### config.mk
export PLATFORM = ihp-sg13g2
export DESIGN_NAME = brj_resolve_pipe
export DESIGN_NICKNAME = d
export VERILOG_FILES = /design/src/rtl/brj_pkg.sv /design/src/rtl/brj_decode.sv /design/src/rtl/brj_resolve_pipe.sv
export SDC_FILE = /design/constraint.sdc
export NUM_CORES = 1
export LEC_CHECK = 0
export BUFFER_PORTS_ARGS = -buffer_cell sg13g2_buf_2
export CORE_MARGIN = 20
export CORE_UTILIZATION = 52
export DETAILED_ROUTE_END_ITERATION = 8
export GPL_TIMING_DRIVEN = 0
export PLACE_DENSITY = 0.79
export SYNTH_ARGS = -nofsm -noshare
export SYNTH_HDL_FRONTEND = slang
export SYNTH_HIERARCHICAL = 1
export SYNTH_SLANG_ARGS = --single-unit
### constraint.sdc
create_clock -name clk -period 1.45 [get_ports clk]
set_input_delay 0 -clock clk [delete_from_list [all_inputs] [get_ports clk]]
set_output_delay 0 -clock clk [all_outputs]
set_load 0.01 [all_outputs]
### src/rtl/brj_pkg.sv
// Shared opcode encodings and instruction field positions for the branch/jump
// resolve pipeline. Nothing here depends on the datapath width.
package brj_pkg;

  localparam int INSTR_W   = 16;
  localparam int OPC_MSB   = 15;
  localparam int OPC_LSB   = 11;
  localparam int RS_MSB    = 10;
  localparam int RS_LSB    = 8;
  localparam int IMM8_MSB  = 7;
  localparam int IMM11_MSB = 10;

  typedef enum logic [4:0] {
    OP_J    = 5'b00100,
    OP_JR   = 5'b00101,
    OP_JAL  = 5'b00110,
    OP_JALR = 5'b00111,
    OP_BEQZ = 5'b01100,
    OP_BNEZ = 5'b01101,
    OP_BGEZ = 5'b01110,
    OP_BLTZ = 5'b01111
  } opcode_e;

endpackage

### src/rtl/brj_decode.sv
// Combinational decode of one instruction: branch/jump class, link write,
// taken condition and the candidate target address.
module brj_decode
  import brj_pkg::*;
#(
  parameter int WIDTH = 16
) (
  input  logic [INSTR_W-1:0] instr,
  input  logic [WIDTH-1:0]   pc_inc,
  input  logic [WIDTH-1:0]   rs_val,
  output logic               is_brj,
  output logic               link_wr,
  output logic               taken,
  output logic [WIDTH-1:0]   target
);

  opcode_e          opcode;
  logic [WIDTH-1:0] imm8_sx;
  logic [WIDTH-1:0] imm11_sx;
  logic             rs_zero;
  logic             rs_neg;

  assign opcode   = opcode_e'(instr[OPC_MSB:OPC_LSB]);
  assign imm8_sx  = {{(WIDTH-IMM8_MSB-1){instr[IMM8_MSB]}}, instr[IMM8_MSB:0]};
  assign imm11_sx = {{(WIDTH-IMM11_MSB-1){instr[IMM11_MSB]}}, instr[IMM11_MSB:0]};
  assign rs_zero  = (rs_val == '0);
  assign rs_neg   = rs_val[WIDTH-1];

  // NOTE: every output gets a default before the case so no path leaves it unassigned (no latch).
  always_comb begin
    is_brj  = 1'b0;
    link_wr = 1'b0;
    taken   = 1'b0;
    target  = pc_inc;
    case (opcode)
      OP_BEQZ: begin is_brj = 1'b1; taken = rs_zero;  target = pc_inc + imm8_sx; end
      OP_BNEZ: begin is_brj = 1'b1; taken = !rs_zero; target = pc_inc + imm8_sx; end
      OP_BGEZ: begin is_brj = 1'b1; taken = !rs_neg;  target = pc_inc + imm8_sx; end
      OP_BLTZ: begin is_brj = 1'b1; taken = rs_neg;   target = pc_inc + imm8_sx; end
      OP_J:    begin is_brj = 1'b1; taken = 1'b1; target = pc_inc + imm11_sx; end
      OP_JAL:  begin is_brj = 1'b1; taken = 1'b1; link_wr = 1'b1; target = pc_inc + imm11_sx; end
      OP_JR:   begin is_brj = 1'b1; taken = 1'b1; target = rs_val + imm8_sx; end
      OP_JALR: begin is_brj = 1'b1; taken = 1'b1; link_wr = 1'b1; target = rs_val + imm8_sx; end
      default: ;
    endcase
  end

endmodule

### src/rtl/brj_resolve_pipe.sv
// Two-stage branch/jump resolver: S1 holds decode results, S2 holds the
// resolved next PC and its mismatch against the fetch prediction.
module brj_resolve_pipe
  import brj_pkg::*;
#(
  parameter int WIDTH = 16,
  parameter int CNT_W = 16
) (
  input  logic               clk,
  input  logic               rst,
  input  logic               in_valid,
  output logic               in_ready,
  input  logic [INSTR_W-1:0] instr,
  input  logic [WIDTH-1:0]   pc_inc,
  input  logic [WIDTH-1:0]   rs_val,
  input  logic [WIDTH-1:0]   pred_npc,
  input  logic               flush,
  output logic               out_valid,
  input  logic               out_ready,
  output logic [WIDTH-1:0]   dest_addr,
  output logic               taken,
  output logic               is_brj,
  output logic               link_wr,
  output logic               redirect,
  output logic [CNT_W-1:0]   cnt_brj,
  output logic [CNT_W-1:0]   cnt_mispred
);

  logic             dec_is_brj, dec_link_wr, dec_taken;
  logic [WIDTH-1:0] dec_target;

  brj_decode #(.WIDTH(WIDTH)) u_decode (
    .instr   (instr),
    .pc_inc  (pc_inc),
    .rs_val  (rs_val),
    .is_brj  (dec_is_brj),
    .link_wr (dec_link_wr),
    .taken   (dec_taken),
    .target  (dec_target)
  );

  logic             s1_valid_q, s1_valid_d;
  logic             s1_is_brj_q, s1_is_brj_d;
  logic             s1_link_wr_q, s1_link_wr_d;
  logic             s1_taken_q, s1_taken_d;
  logic [WIDTH-1:0] s1_target_q, s1_target_d;
  logic [WIDTH-1:0] s1_pc_inc_q, s1_pc_inc_d;
  logic [WIDTH-1:0] s1_pred_q, s1_pred_d;

  logic             s2_valid_q, s2_valid_d;
  logic [WIDTH-1:0] dest_q, dest_d;
  logic             taken_q, taken_d;
  logic             is_brj_q, is_brj_d;
  logic             link_wr_q, link_wr_d;
  logic             redirect_q, redirect_d;
  logic [CNT_W-1:0] cnt_brj_q, cnt_brj_d;
  logic [CNT_W-1:0] cnt_mispred_q, cnt_mispred_d;

  logic             s1_load, s2_load, accept, out_xfer;
  logic [WIDTH-1:0] s1_dest;

  always_comb begin
    s2_load  = !s2_valid_q || out_ready;
    s1_load  = !s1_valid_q || s2_load;
    in_ready = rst && s1_load;
    accept   = in_valid && in_ready && !flush;
    out_xfer = s2_valid_q && out_ready;
    s1_dest  = s1_taken_q ? s1_target_q : s1_pc_inc_q;

    s1_valid_d    = s1_valid_q;
    s1_is_brj_d   = s1_is_brj_q;
    s1_link_wr_d  = s1_link_wr_q;
    s1_taken_d    = s1_taken_q;
    s1_target_d   = s1_target_q;
    s1_pc_inc_d   = s1_pc_inc_q;
    s1_pred_d     = s1_pred_q;
    s2_valid_d    = s2_valid_q;
    dest_d        = dest_q;
    taken_d       = taken_q;
    is_brj_d      = is_brj_q;
    link_wr_d     = link_wr_q;
    redirect_d    = redirect_q;
    cnt_brj_d     = cnt_brj_q;
    cnt_mispred_d = cnt_mispred_q;

    if (s1_load) begin
      s1_valid_d = accept;
      if (accept) begin
        s1_is_brj_d  = dec_is_brj;
        s1_link_wr_d = dec_link_wr;
        s1_taken_d   = dec_taken;
        s1_target_d  = dec_target;
        s1_pc_inc_d  = pc_inc;
        s1_pred_d    = pred_npc;
      end
    end

    // Output fields only move when S2 may load, which keeps them stable under a stall.
    if (s2_load) begin
      s2_valid_d = s1_valid_q;
      if (s1_valid_q) begin
        dest_d     = s1_dest;
        taken_d    = s1_taken_q;
        is_brj_d   = s1_is_brj_q;
        link_wr_d  = s1_link_wr_q;
        redirect_d = (s1_dest != s1_pred_q);
      end
    end

    if (flush) begin
      s1_valid_d = 1'b0;
      s2_valid_d = 1'b0;
    end

    if (out_xfer && is_brj_q && (cnt_brj_q != '1))
      cnt_brj_d = cnt_brj_q + CNT_W'(1);
    if (out_xfer && redirect_q && (cnt_mispred_q != '1))
      cnt_mispred_d = cnt_mispred_q + CNT_W'(1);
  end

  // NOTE: state registers use non-blocking assignments so every flop samples pre-edge values.
  always_ff @(posedge clk or negedge rst) begin
    if (!rst) begin
      s1_valid_q    <= 1'b0;
      s1_is_brj_q   <= 1'b0;
      s1_link_wr_q  <= 1'b0;
      s1_taken_q    <= 1'b0;
      s1_target_q   <= '0;
      s1_pc_inc_q   <= '0;
      s1_pred_q     <= '0;
      s2_valid_q    <= 1'b0;
      dest_q        <= '0;
      taken_q       <= 1'b0;
      is_brj_q      <= 1'b0;
      link_wr_q     <= 1'b0;
      redirect_q    <= 1'b0;
      cnt_brj_q     <= '0;
      cnt_mispred_q <= '0;
    end else begin
      s1_valid_q    <= s1_valid_d;
      s1_is_brj_q   <= s1_is_brj_d;
      s1_link_wr_q  <= s1_link_wr_d;
      s1_taken_q    <= s1_taken_d;
      s1_target_q   <= s1_target_d;
      s1_pc_inc_q   <= s1_pc_inc_d;
      s1_pred_q     <= s1_pred_d;
      s2_valid_q    <= s2_valid_d;
      dest_q        <= dest_d;
      taken_q       <= taken_d;
      is_brj_q      <= is_brj_d;
      link_wr_q     <= link_wr_d;
      redirect_q    <= redirect_d;
      cnt_brj_q     <= cnt_brj_d;
      cnt_mispred_q <= cnt_mispred_d;
    end
  end

  assign out_valid   = s2_valid_q;
  assign dest_addr   = dest_q;
  assign taken       = taken_q;
  assign is_brj      = is_brj_q;
  assign link_wr     = link_wr_q;
  assign redirect    = s2_valid_q && redirect_q;
  assign cnt_brj     = cnt_brj_q;
  assign cnt_mispred = cnt_mispred_q;

endmodule

==> flow_metrics.tcl, run 1 <==
set metrics [dict create \
    final_common_cell "buf_2" \
    postRouteAntennaNets 0 \
    endpoint_kind "flip-flop" \
    drv_fanout 1 \
    drt_iter0_markers 458 \
    fin_crit_sh_pct 111.9 \
    first_pass_iters 4 \
    seq_power_share_pct 54.0 \
    drt-total-wl_um 26630 \
    grt_util_metal4_pct 0.5318 \
    hold_violations 0 \
    tightest_slew_ns 0.2583 \
    synth.ff_latch_count 105 \
    n_antenna_cell 0 \
    clock_power_share_pct 27.6 \
    layout-drive-gt1-share_pct 23.08 \
    slew_headroom_pct 89.70 \
    p_comb_share_pct 18.4 \
    ir_drop_mv 7.029 \
    path_clk_slew_ns 0.03 \
    yosysWarningCount 4 \
    yosysUniqueCellTypes 39 \
    grt_start_max_net_pins 17 \
    syn_to_final_growth_pct 27.56 \
    clk_path_buf_depth 2 \
    fillers 1005 \
    cellPowerDensity_nw_per_um2 595.6 \
    fin_skew_ns 0.007530 \
    htree_levels 4 \
    routed_via_density 6.476 \
    min_period_ns 1.622 \
    grt_usage_pct 9.578 \
    synth.avg_cell_area_um2 17.83 \
    grt_busiest_layer "Metal2" \
    crit_type "in -> reg" \
    grt_pass1_vias 5815 \
    dieHeight_um 190.4 \
    synth_fp_nets 729 \
    num_vias 5893 \
    outcome "finished, violations left" \
    clk_latency_ns 0.30 \
    fmax_mhz 616.6 \
    port_buffers 119 \
    dieWidth_um 190.4 \
    synthFlopType "dfrbpq_1" \
    hold_path_class "in -> reg" \
    place_congestion 0.5524 \
    drc 0 \
    synth_seq_area_share_pct 43.72 \
    use_metal3_pct 14.13 \
    fp.coreArea_um2 22150 \
    initial_core_util_pct 53.12 \
    hold-worst-slack_ns 0.03011 \
    clock_sinks 105 \
    rows 39 \
    final_cell_mix "buf_2 (140), dfrbpq_1 (105), mux2_1 (102), xnor2_1 (58), buf_1 (56)" \
    p_total_w 0.008938 \
    die-area_um2 36260 \
    grt_setup_unrepaired "yes" \
    overflow 0 \
    io_pins 123 \
    dpl.hpwl_um 20800 \
    maxSlewViolCount 0 \
    crit_fanout 8 \
    layout_setup_ws_ns -0.1719 \
    grt_pass1_wl_um 40120 \
    avgRoutedWirePerCell_um 29.27 \
    startpoint_type "input port" \
    grt_util_metal2_pct 24.98 \
    cap_violations 0 \
    cts_root_buffer "buf_8" \
    power.switching_w 0.001784 \
    worst_ep_required_time_ns 1.63 \
    cts_tree "done" \
    syn-cell-area_um2 11760 \
    p_leak_nw 573.3 \
    numCtsBuffers 17 \
    cp.arrival_ns 1.80 \
    p_sw_share_pct 19.95 \
    tap_cells 0 \
    antenna_found_initial 0 \
    violations "fanout limit, setup timing" \
    p_int_w 0.007154 \
    finalNetCount 974 \
    final_util_pct 67.76 \
    syn_inst 660 \
    setup_viol 11 \
]
[registers in the layout (all words and copies together), names as in the netlist, 16 cells and up]
signal / flops
cnt_mispred: 16
s1_target_q: 16
cnt_brj: 16
s1_pc_inc_q: 16
s1_pred_q: 16
dest_addr: 16
[per-stage QoR]
step	TNS, ns	setup WS, ns	cell area, um^2	instances
2_1_floorplan	-0.5510	-0.1165	11810	660
3_3_place_gp	-27.66	-0.5432	12890	779
3_5_place_dp	-17.24	-0.9585	13210	824
4_1_cts	-0.6237	-0.1243	14830	901
5_1_grt	-2.008	-0.2504	15010	910
6_report	-1.348	-0.1719	15010	910
[cell families after synthesis]
group / Yosys count / share of synthesized area [%]
AND/OR/NAND/NOR: 212 / 16.89
multiplexers: 109 / 16.87
AO/OA/AOI/OAI: 105 / 9.250
flip-flops: 105 / 43.72
XOR/XNOR: 68 / 8.390
buffers and inverters: 61 / 4.874
[worst paths after layout]
check | slack, ns | from | cells after the start | end
max reg2reg | -0.01 | s1_taken_q | 9 | redirect_q
min reg2reg | 0.28 | dest_addr[14] | 2 | dest_addr[14]
max | -0.17 | instr[15] | 16 | s1_target_q[10]
max in group asynchronous | 0.77 | rst | 4 | s1_pc_inc_q[7]
min in group asynchronous | 0.10 | rst | 2 | cnt_brj[15]
min | 0.03 | pc_inc[0] | 4 | s1_target_q[0]
[power by group through the flow]
| stage | Sequential [W] | Clock (W) | Combinational, W |
|---|---|---|---|
| 6_report | 0.00483 | 0.00247 | 0.00164 |
| 5_1_grt | 0.00487 | 0.00259 | 0.00176 |
| 4_1_cts | 0.00483 | 0.00250 | 0.00159 |
| 3_5_place_dp | 0.00486 | 0 | 0.00147 |
| 3_3_place_gp | 0.00485 | 0 | 0.00140 |
| 2_1_floorplan | 0.00484 | 0 | 0.000868 |
[timing repair]
action / CTS / global route
pin swaps: 18 / 17
cloned: 0 / 0
resized for setup: 23 / 24
hold buffers: 34 / 0
setup buffers: 19 / 10
hold endpoints to repair: 36 / 0
setup endpoints to repair: 19 / 49
[routing by layer]
| metal | wire (um) | up-vias |
|---|---|---|
| Metal1 | - | 2944 |
| Metal2 | 14180 | 2736 |
| Metal3 | 11170 | 211 |
| Metal4 | 1281 | 2 |
| Metal5 | 0 | - |
[area by class of cell]
type | instances | area, um^2 | area share [%]
clock inverters | 7 | 38.10 | 0.2539
flip-flops and latches | 105 | 5144 | 34.28
plain buffers | 29 | 424.6 | 2.829
inverters | 31 | 176.0 | 1.173
repair buffers | 227 | 2373 | 15.81
multi-input cells | 494 | 6102 | 40.66
clock buffers | 17 | 749.3 | 4.993
[synth_stat cells (7+ instances only)]
| master | instances | share of area, % |
|---|---|---|
| mux2_1 | 105 | 16 |
| nor2_1 | 36 | 2.2 |
| nand3_1 | 22 | 1.7 |
| nand4_1 | 19 | 1.8 |
| nor3_1 | 23 | 1.8 |
| and2_1 | 15 | 1.2 |
| a22oi_1 | 13 | 1.2 |
| buf_2 | 11 | 0.85 |
| xor2_1 | 10 | 1.2 |
| o21ai_1 | 42 | 3.2 |
| a221oi_1 | 16 | 2.0 |
| nand2b_1 | 8 | 0.62 |
| buf_8 | 8 | 1.6 |
| a21oi_1 | 28 | 2.2 |
| dfrbpq_1 | 105 | 44 |
| nand2_1 | 40 | 2.5 |
| inv_1 | 29 | 1.3 |
| and4_1 | 11 | 1.4 |
| buf_1 | 7 | 0.43 |
| and3_1 | 7 | 0.76 |
| xnor2_1 | 58 | 7.2 |
[worst max-delay path: stages]
cell and delay [ns]:
buf_8 0.06, nand3b_1 0.15, buf_2 0.13, nor3_2 0.14, o21ai_1 0.14, a221oi_1 0.15
buf_2 0.14, o21ai_1 0.08, nand4_1 0.06, buf_4 0.11, buf_16 0.08, buf_1 0.07
mux2_1 0.17, xnor2_1 0.12, o21ai_1 0.10, mux2_1 0.12
Note: power is estimated with default switching activity, not from simulation.
==> run 2: changes to the inputs <==
==> constraint.sdc (replaced) <==
create_clock -name clk -period 1.45 [get_ports clk]
set_input_delay 0.145 -clock clk [delete_from_list [all_inputs] [get_ports clk]]
set_output_delay 0.145 -clock clk [all_outputs]
set_load 0.01 [all_outputs]
==> flow_metrics.tcl, run 2 (synthesized netlist as in run 1, its figures left out) <==
set metrics [dict create \
    maxSlewViolCount 0 \
    cap_violations 0 \
    tightest_slew_ns 0.2619 \
    layout-drive-gt1-share_pct 24.00 \
    crit_type "in -> reg" \
    hold-worst-slack_ns 0.04522 \
    dieWidth_um 190.4 \
    dpl.hpwl_um 21030 \
    outcome "finished, violations left" \
    p_comb_share_pct 18.2 \
    path_clk_slew_ns 0.03 \
    cts_root_buffer "buf_8" \
    fin_crit_sh_pct 119.5 \
    num_vias 5949 \
    drv_fanout 1 \
    grt_usage_pct 9.538 \
    final_cells 896 \
    place_inst 826 \
    seq_power_share_pct 54.1 \
    clock_sinks 105 \
    clk_latency_ns 0.30 \
    finalSetupTns_ns -2.175 \
    die-area_um2 36260 \
    crit_fanout 6 \
    final_area_um2 14760 \
    avgRoutedWirePerCell_um 29.42 \
    port_buffers 119 \
    cellPowerDensity_nw_per_um2 602.7 \
    p_int_w 0.007137 \
    grt_pass1_wl_um 39700 \
    worst_ep_required_time_ns 1.63 \
    final_common_cell "buf_2" \
    n_antenna_cell 0 \
    regArea_um2 5144 \
    routed_via_density 6.640 \
    p_sw_share_pct 19.78 \
    slew_headroom_pct 89.55 \
    multi_input_area_um2 6111 \
    clock_power_share_pct 27.7 \
    clk_path_buf_depth 2 \
    io_pins 123 \
    tap_cells 0 \
    min_period_ns 1.733 \
    fmax_mhz 577.2 \
    placed_area_um2 13230 \
    drt_iter0_markers 386 \
    hold_path_class "in -> reg" \
    numCtsBuffers 17 \
    antenna_found_initial 0 \
    p_leak_nw 585.8 \
    grt_setup_unrepaired "yes" \
    dieHeight_um 190.4 \
    power.switching_w 0.001760 \
    drc 0 \
    startpoint_type "input port" \
    htree_levels 4 \
    finalNetCount 960 \
    endpoint_kind "flip-flop" \
    postRouteAntennaNets 0 \
    cp.arrival_ns 1.91 \
    final_cell_mix "buf_2 (142), dfrbpq_1 (105), mux2_1 (101), buf_1 (73), xnor2_1 (58)" \
    fp.coreArea_um2 22150 \
    layout_setup_ws_ns -0.2826 \
    first_pass_iters 4 \
    syn_to_final_growth_pct 25.49 \
    drt-total-wl_um 26360 \
    fin_skew_ns 0.005894 \
    initial_core_util_pct 53.12 \
    grt_start_max_net_pins 17 \
    place_congestion 0.5510 \
    grt_pass1_vias 5841 \
    hold_violations 0 \
    setup_viol 10 \
    rows 39 \
    cts_tree "done" \
    violations "fanout limit, setup timing" \
    fillers 1014 \
    overflow 0 \
    ir_drop_mv 9.974 \
]
==> run 2: cell count changes in the layout (fill, tap and decap cells not counted), sizes merged <==
| cell | before | now |
|---|---|---|
| dlygate4sd3 | 34 | 1 |
| buf | 239 | 258 |
==> run 2: final timing paths <==
check                      cells past startpoint             end           start  slack [ns]
max reg2reg                                    7      cnt_brj[7]      cnt_brj[3]        0.09
min                                            2    s1_pred_q[5]     pred_npc[5]        0.05
min reg2reg                                    1  cnt_mispred[4]  cnt_mispred[4]        0.29
max                                           17  s1_target_q[8]       instr[15]       -0.28
max in group asynchronous                      4    dest_addr[3]             rst        0.73
min in group asynchronous                      2    s1_pred_q[5]             rst        0.17
==> run 2: what timing repair did <==
action / CTS / global route
setup buffers: 37 / 14
pin swaps: 22 / 25
hold buffers: 1 / 0
resized for setup: 35 / 20
hold endpoints to repair: 2 / 0
endpoints found under the setup margin: 20 / 38
==> run 2: per-stage QoR <==
stage	setup WS (ns)	utilization [%]	power, W
after floorplan	-0.2615	-	0.005704
after global placement	-0.6824	58.19	0.006251
after detailed placement	-1.080	59.73	0.006341
after CTS	-0.2541	65.91	0.008925
after global routing	-0.3621	66.66	0.009205
final	-0.2826	66.66	0.008898
==> run 2: layout make-up <==
type                       count  share of cell area [%]
multi-input combinational    494                   41.39
clock buffer                  17                   5.076
timing repair buffer         213                   14.16
buffer                        29                   3.085
inverter                      31                   1.192
clock inverter                 7                  0.2581
sequential                   105                   34.84
==> run 2: worst max-delay path, cell delays in order <==
cell      delay [ns]
buf_16          0.06
nand3b_1        0.11
buf_4           0.11
buf_8           0.08
buf_16          0.08
mux2_2          0.17
a22oi_1         0.15
and2_1          0.12
o21ai_1         0.05
nand4_1         0.07
buf_4           0.11
buf_16          0.07
buf_2           0.08
mux2_1          0.18
a221oi_1        0.16
o21ai_1         0.07
mux2_1          0.11
==> run 2: per-layer routing <==
layer / track usage (%) / part of all wire [%] / routed length, um
Metal2: 24.97 / 51 / 13420
Metal3: 13.99 / 42 / 11130
Metal4: 0.5442 / 6.9 / 1808
Metal5: 0 / 0.011 / 3
==> run 2: power groups by stage <==
stage / logic, W / registers, W / clock network (W)
global placement: 0.00140 / 0.00485 / 0
detailed placement: 0.00149 / 0.00486 / 0
floorplan: 0.000868 / 0.00484 / 0
finish: 0.00162 / 0.00482 / 0.00246
CTS: 0.00159 / 0.00483 / 0.00251
global route: 0.00175 / 0.00486 / 0.00259
==> run 3: changes to the inputs <==
--- a/config.mk
+++ b/config.mk
@@ -7,10 +7,10 @@
 export LEC_CHECK = 0
 export BUFFER_PORTS_ARGS = -buffer_cell sg13g2_buf_2
 export CORE_MARGIN = 20
-export CORE_UTILIZATION = 52
+export CORE_UTILIZATION = 45
 export DETAILED_ROUTE_END_ITERATION = 8
 export GPL_TIMING_DRIVEN = 0
-export PLACE_DENSITY = 0.79
+export PLACE_DENSITY = 0.67
 export SYNTH_ARGS = -nofsm -noshare
 export SYNTH_HDL_FRONTEND = slang
 export SYNTH_HIERARCHICAL = 1
==> constraint.sdc (replaced) <==
create_clock -name clk -period 1.7 [get_ports clk]
set_input_delay 0.17 -clock clk [delete_from_list [all_inputs] [get_ports clk]]
set_output_delay 0.17 -clock clk [all_outputs]
set_load 0.01 [all_outputs]
==> flow_metrics.tcl, run 3 (synthesized netlist as in run 1, its figures left out) <==
set metrics [dict create \
    final_cells 882 \
    setup_viol 8 \
    routed_via_density 6.522 \
    tightest_slew_ns 0.2915 \
    endpoint_kind "flip-flop" \
    startpoint_type "input port" \
    path_clk_slew_ns 0.03 \
    finalSetupTns_ns -0.3011 \
    hold_violations 0 \
    htree_levels 4 \
    fp.coreArea_um2 25600 \
    rows 42 \
    dieWidth_um 201.7 \
    grt_pass1_wl_um 39080 \
    cellPowerDensity_nw_per_um2 519.3 \
    clk_latency_ns 0.31 \
    worst_ep_required_time_ns 1.88 \
    fin_skew_ns 0.01550 \
    first_pass_iters 5 \
    rr_startpoint "s1_taken_q" \
    min_period_ns 1.781 \
    postRouteAntennaNets 0 \
    cp.arrival_ns 1.96 \
    place_inst 825 \
    fin_crit_sh_pct 104.8 \
    initial_core_util_pct 45.95 \
    hold_path_class "in -> reg" \
    port_buffers 119 \
    drc 0 \
    clk_path_buf_depth 2 \
    clock_sinks 105 \
    drt-total-wl_um 25890 \
    hold_start "pred_npc[3]" \
    maxSlewViolCount 0 \
    final_common_cell "buf_2" \
    num_vias 5752 \
    crit_fanout 8 \
    dieHeight_um 201.7 \
    tap_cells 0 \
    grt_usage_pct 8.271 \
    die-area_um2 40680 \
    grt_start_max_net_pins 17 \
    layout_setup_ws_ns -0.08102 \
    placed_area_um2 13210 \
    crit_type "in -> reg" \
    dpl.hpwl_um 21120 \
    place_congestion 0.5641 \
    layout-drive-gt1-share_pct 22.00 \
    final_cell_mix "buf_2 (136), dfrbpq_1 (105), mux2_1 (104), buf_1 (71), xnor2_1 (58)" \
    critPathLaunch "instr[15]" \
    drt_iter0_markers 391 \
    cap_violations 0 \
    fmax_mhz 561.5 \
    slew_headroom_pct 88.37 \
    outcome "finished, violations left" \
    antenna_found_initial 0 \
    finalNetCount 946 \
    syn_to_final_growth_pct 23.47 \
    p_total_w 0.007543 \
    drv_fanout 1 \
    n_antenna_cell 0 \
    violations "fanout limit, setup timing" \
    io_pins 123 \
    grt_setup_unrepaired "yes" \
    avgRoutedWirePerCell_um 29.36 \
    cts_tree "done" \
    grt_pass1_vias 5704 \
    numCtsBuffers 17 \
    fillers 1347 \
    cts_root_buffer "buf_8" \
    final_area_um2 14530 \
    ir_drop_mv 6.692 \
    p_leak_nw 801.5 \
    overflow 0 \
    place_ws_ns -0.8476 \
]
-- run 3: final timing paths --
path	endpoint	slack (ns)	cells past startpoint
max in group asynchronous	s1_target_q[1]	0.78	5
min in group asynchronous	cnt_mispred[13]	0.36	3
min reg2reg	dest_addr[14]	0.28	2
max reg2reg	redirect_q	0.16	9
min	s1_pred_q[3]	0.06	2
max	s1_target_q[9]	-0.08	16
-- run 3: what timing repair did --
action / CTS / global route
hold endpoints to repair: 1 / 0
hold buffers: 1 / 0
gates cloned: 0 / 0
setup buffers: 22 / 11
setup endpoints to repair: 12 / 10
gates resized for setup: 22 / 11
pin swaps: 18 / 14
-- run 3: final cells by class --
class                      count  area [um^2]  share of cell area [%]
clock inverter                 7        38.10                  0.2623
inverter                      31        176.0                   1.212
timing repair buffer         199         1903                   13.10
sequential                   105         5144                   35.41
clock buffer                  17        749.3                   5.159
buffer                        29        440.9                   3.035
multi-input combinational    494         6075                   41.82
-- run 3: worst max-delay path, stage by stage --
cell and delay (ns):
buf_16 0.06, nand3b_1 0.17, buf_4 0.14, buf_16 0.09, mux2_1 0.16, buf_2 0.10
nor3_2 0.04, a21o_1 0.12, o21ai_1 0.04, nand4_1 0.14, buf_4 0.12, buf_16 0.08
mux2_1 0.13, xnor2_1 0.11, a221oi_1 0.16, mux2_1 0.13
-- run 3: report_power, final --
group	total (W)	internal, W	switching [W]
clock	0.00211	0.00142	0.000690
combinational	0.00133	0.000718	0.000607
sequential	0.00411	0.00392	0.000188
total	0.00754	0.00606	0.00148
-- run 3: through the flow --
step                utilization (%)  hold slack, ns
finish                        56.73         0.05551
global route                  56.73        0.005505
CTS                           56.02         0.04954
detailed placement            51.60          0.2781
global placement              50.30          0.2765
floorplan                         -          0.2227
-- run 3: layer usage --
layer / wire length (um) / up-vias / part of all wire [%] / global-route usage (%)
Metal1: - / 2884 / - / -
Metal5: 16 / - / 0.062 / 0
Metal2: 13060 / 2651 / 50 / 20.72
Metal4: 1217 / 2 / 4.7 / 0.1511
Metal3: 11590 / 215 / 45 / 13.08
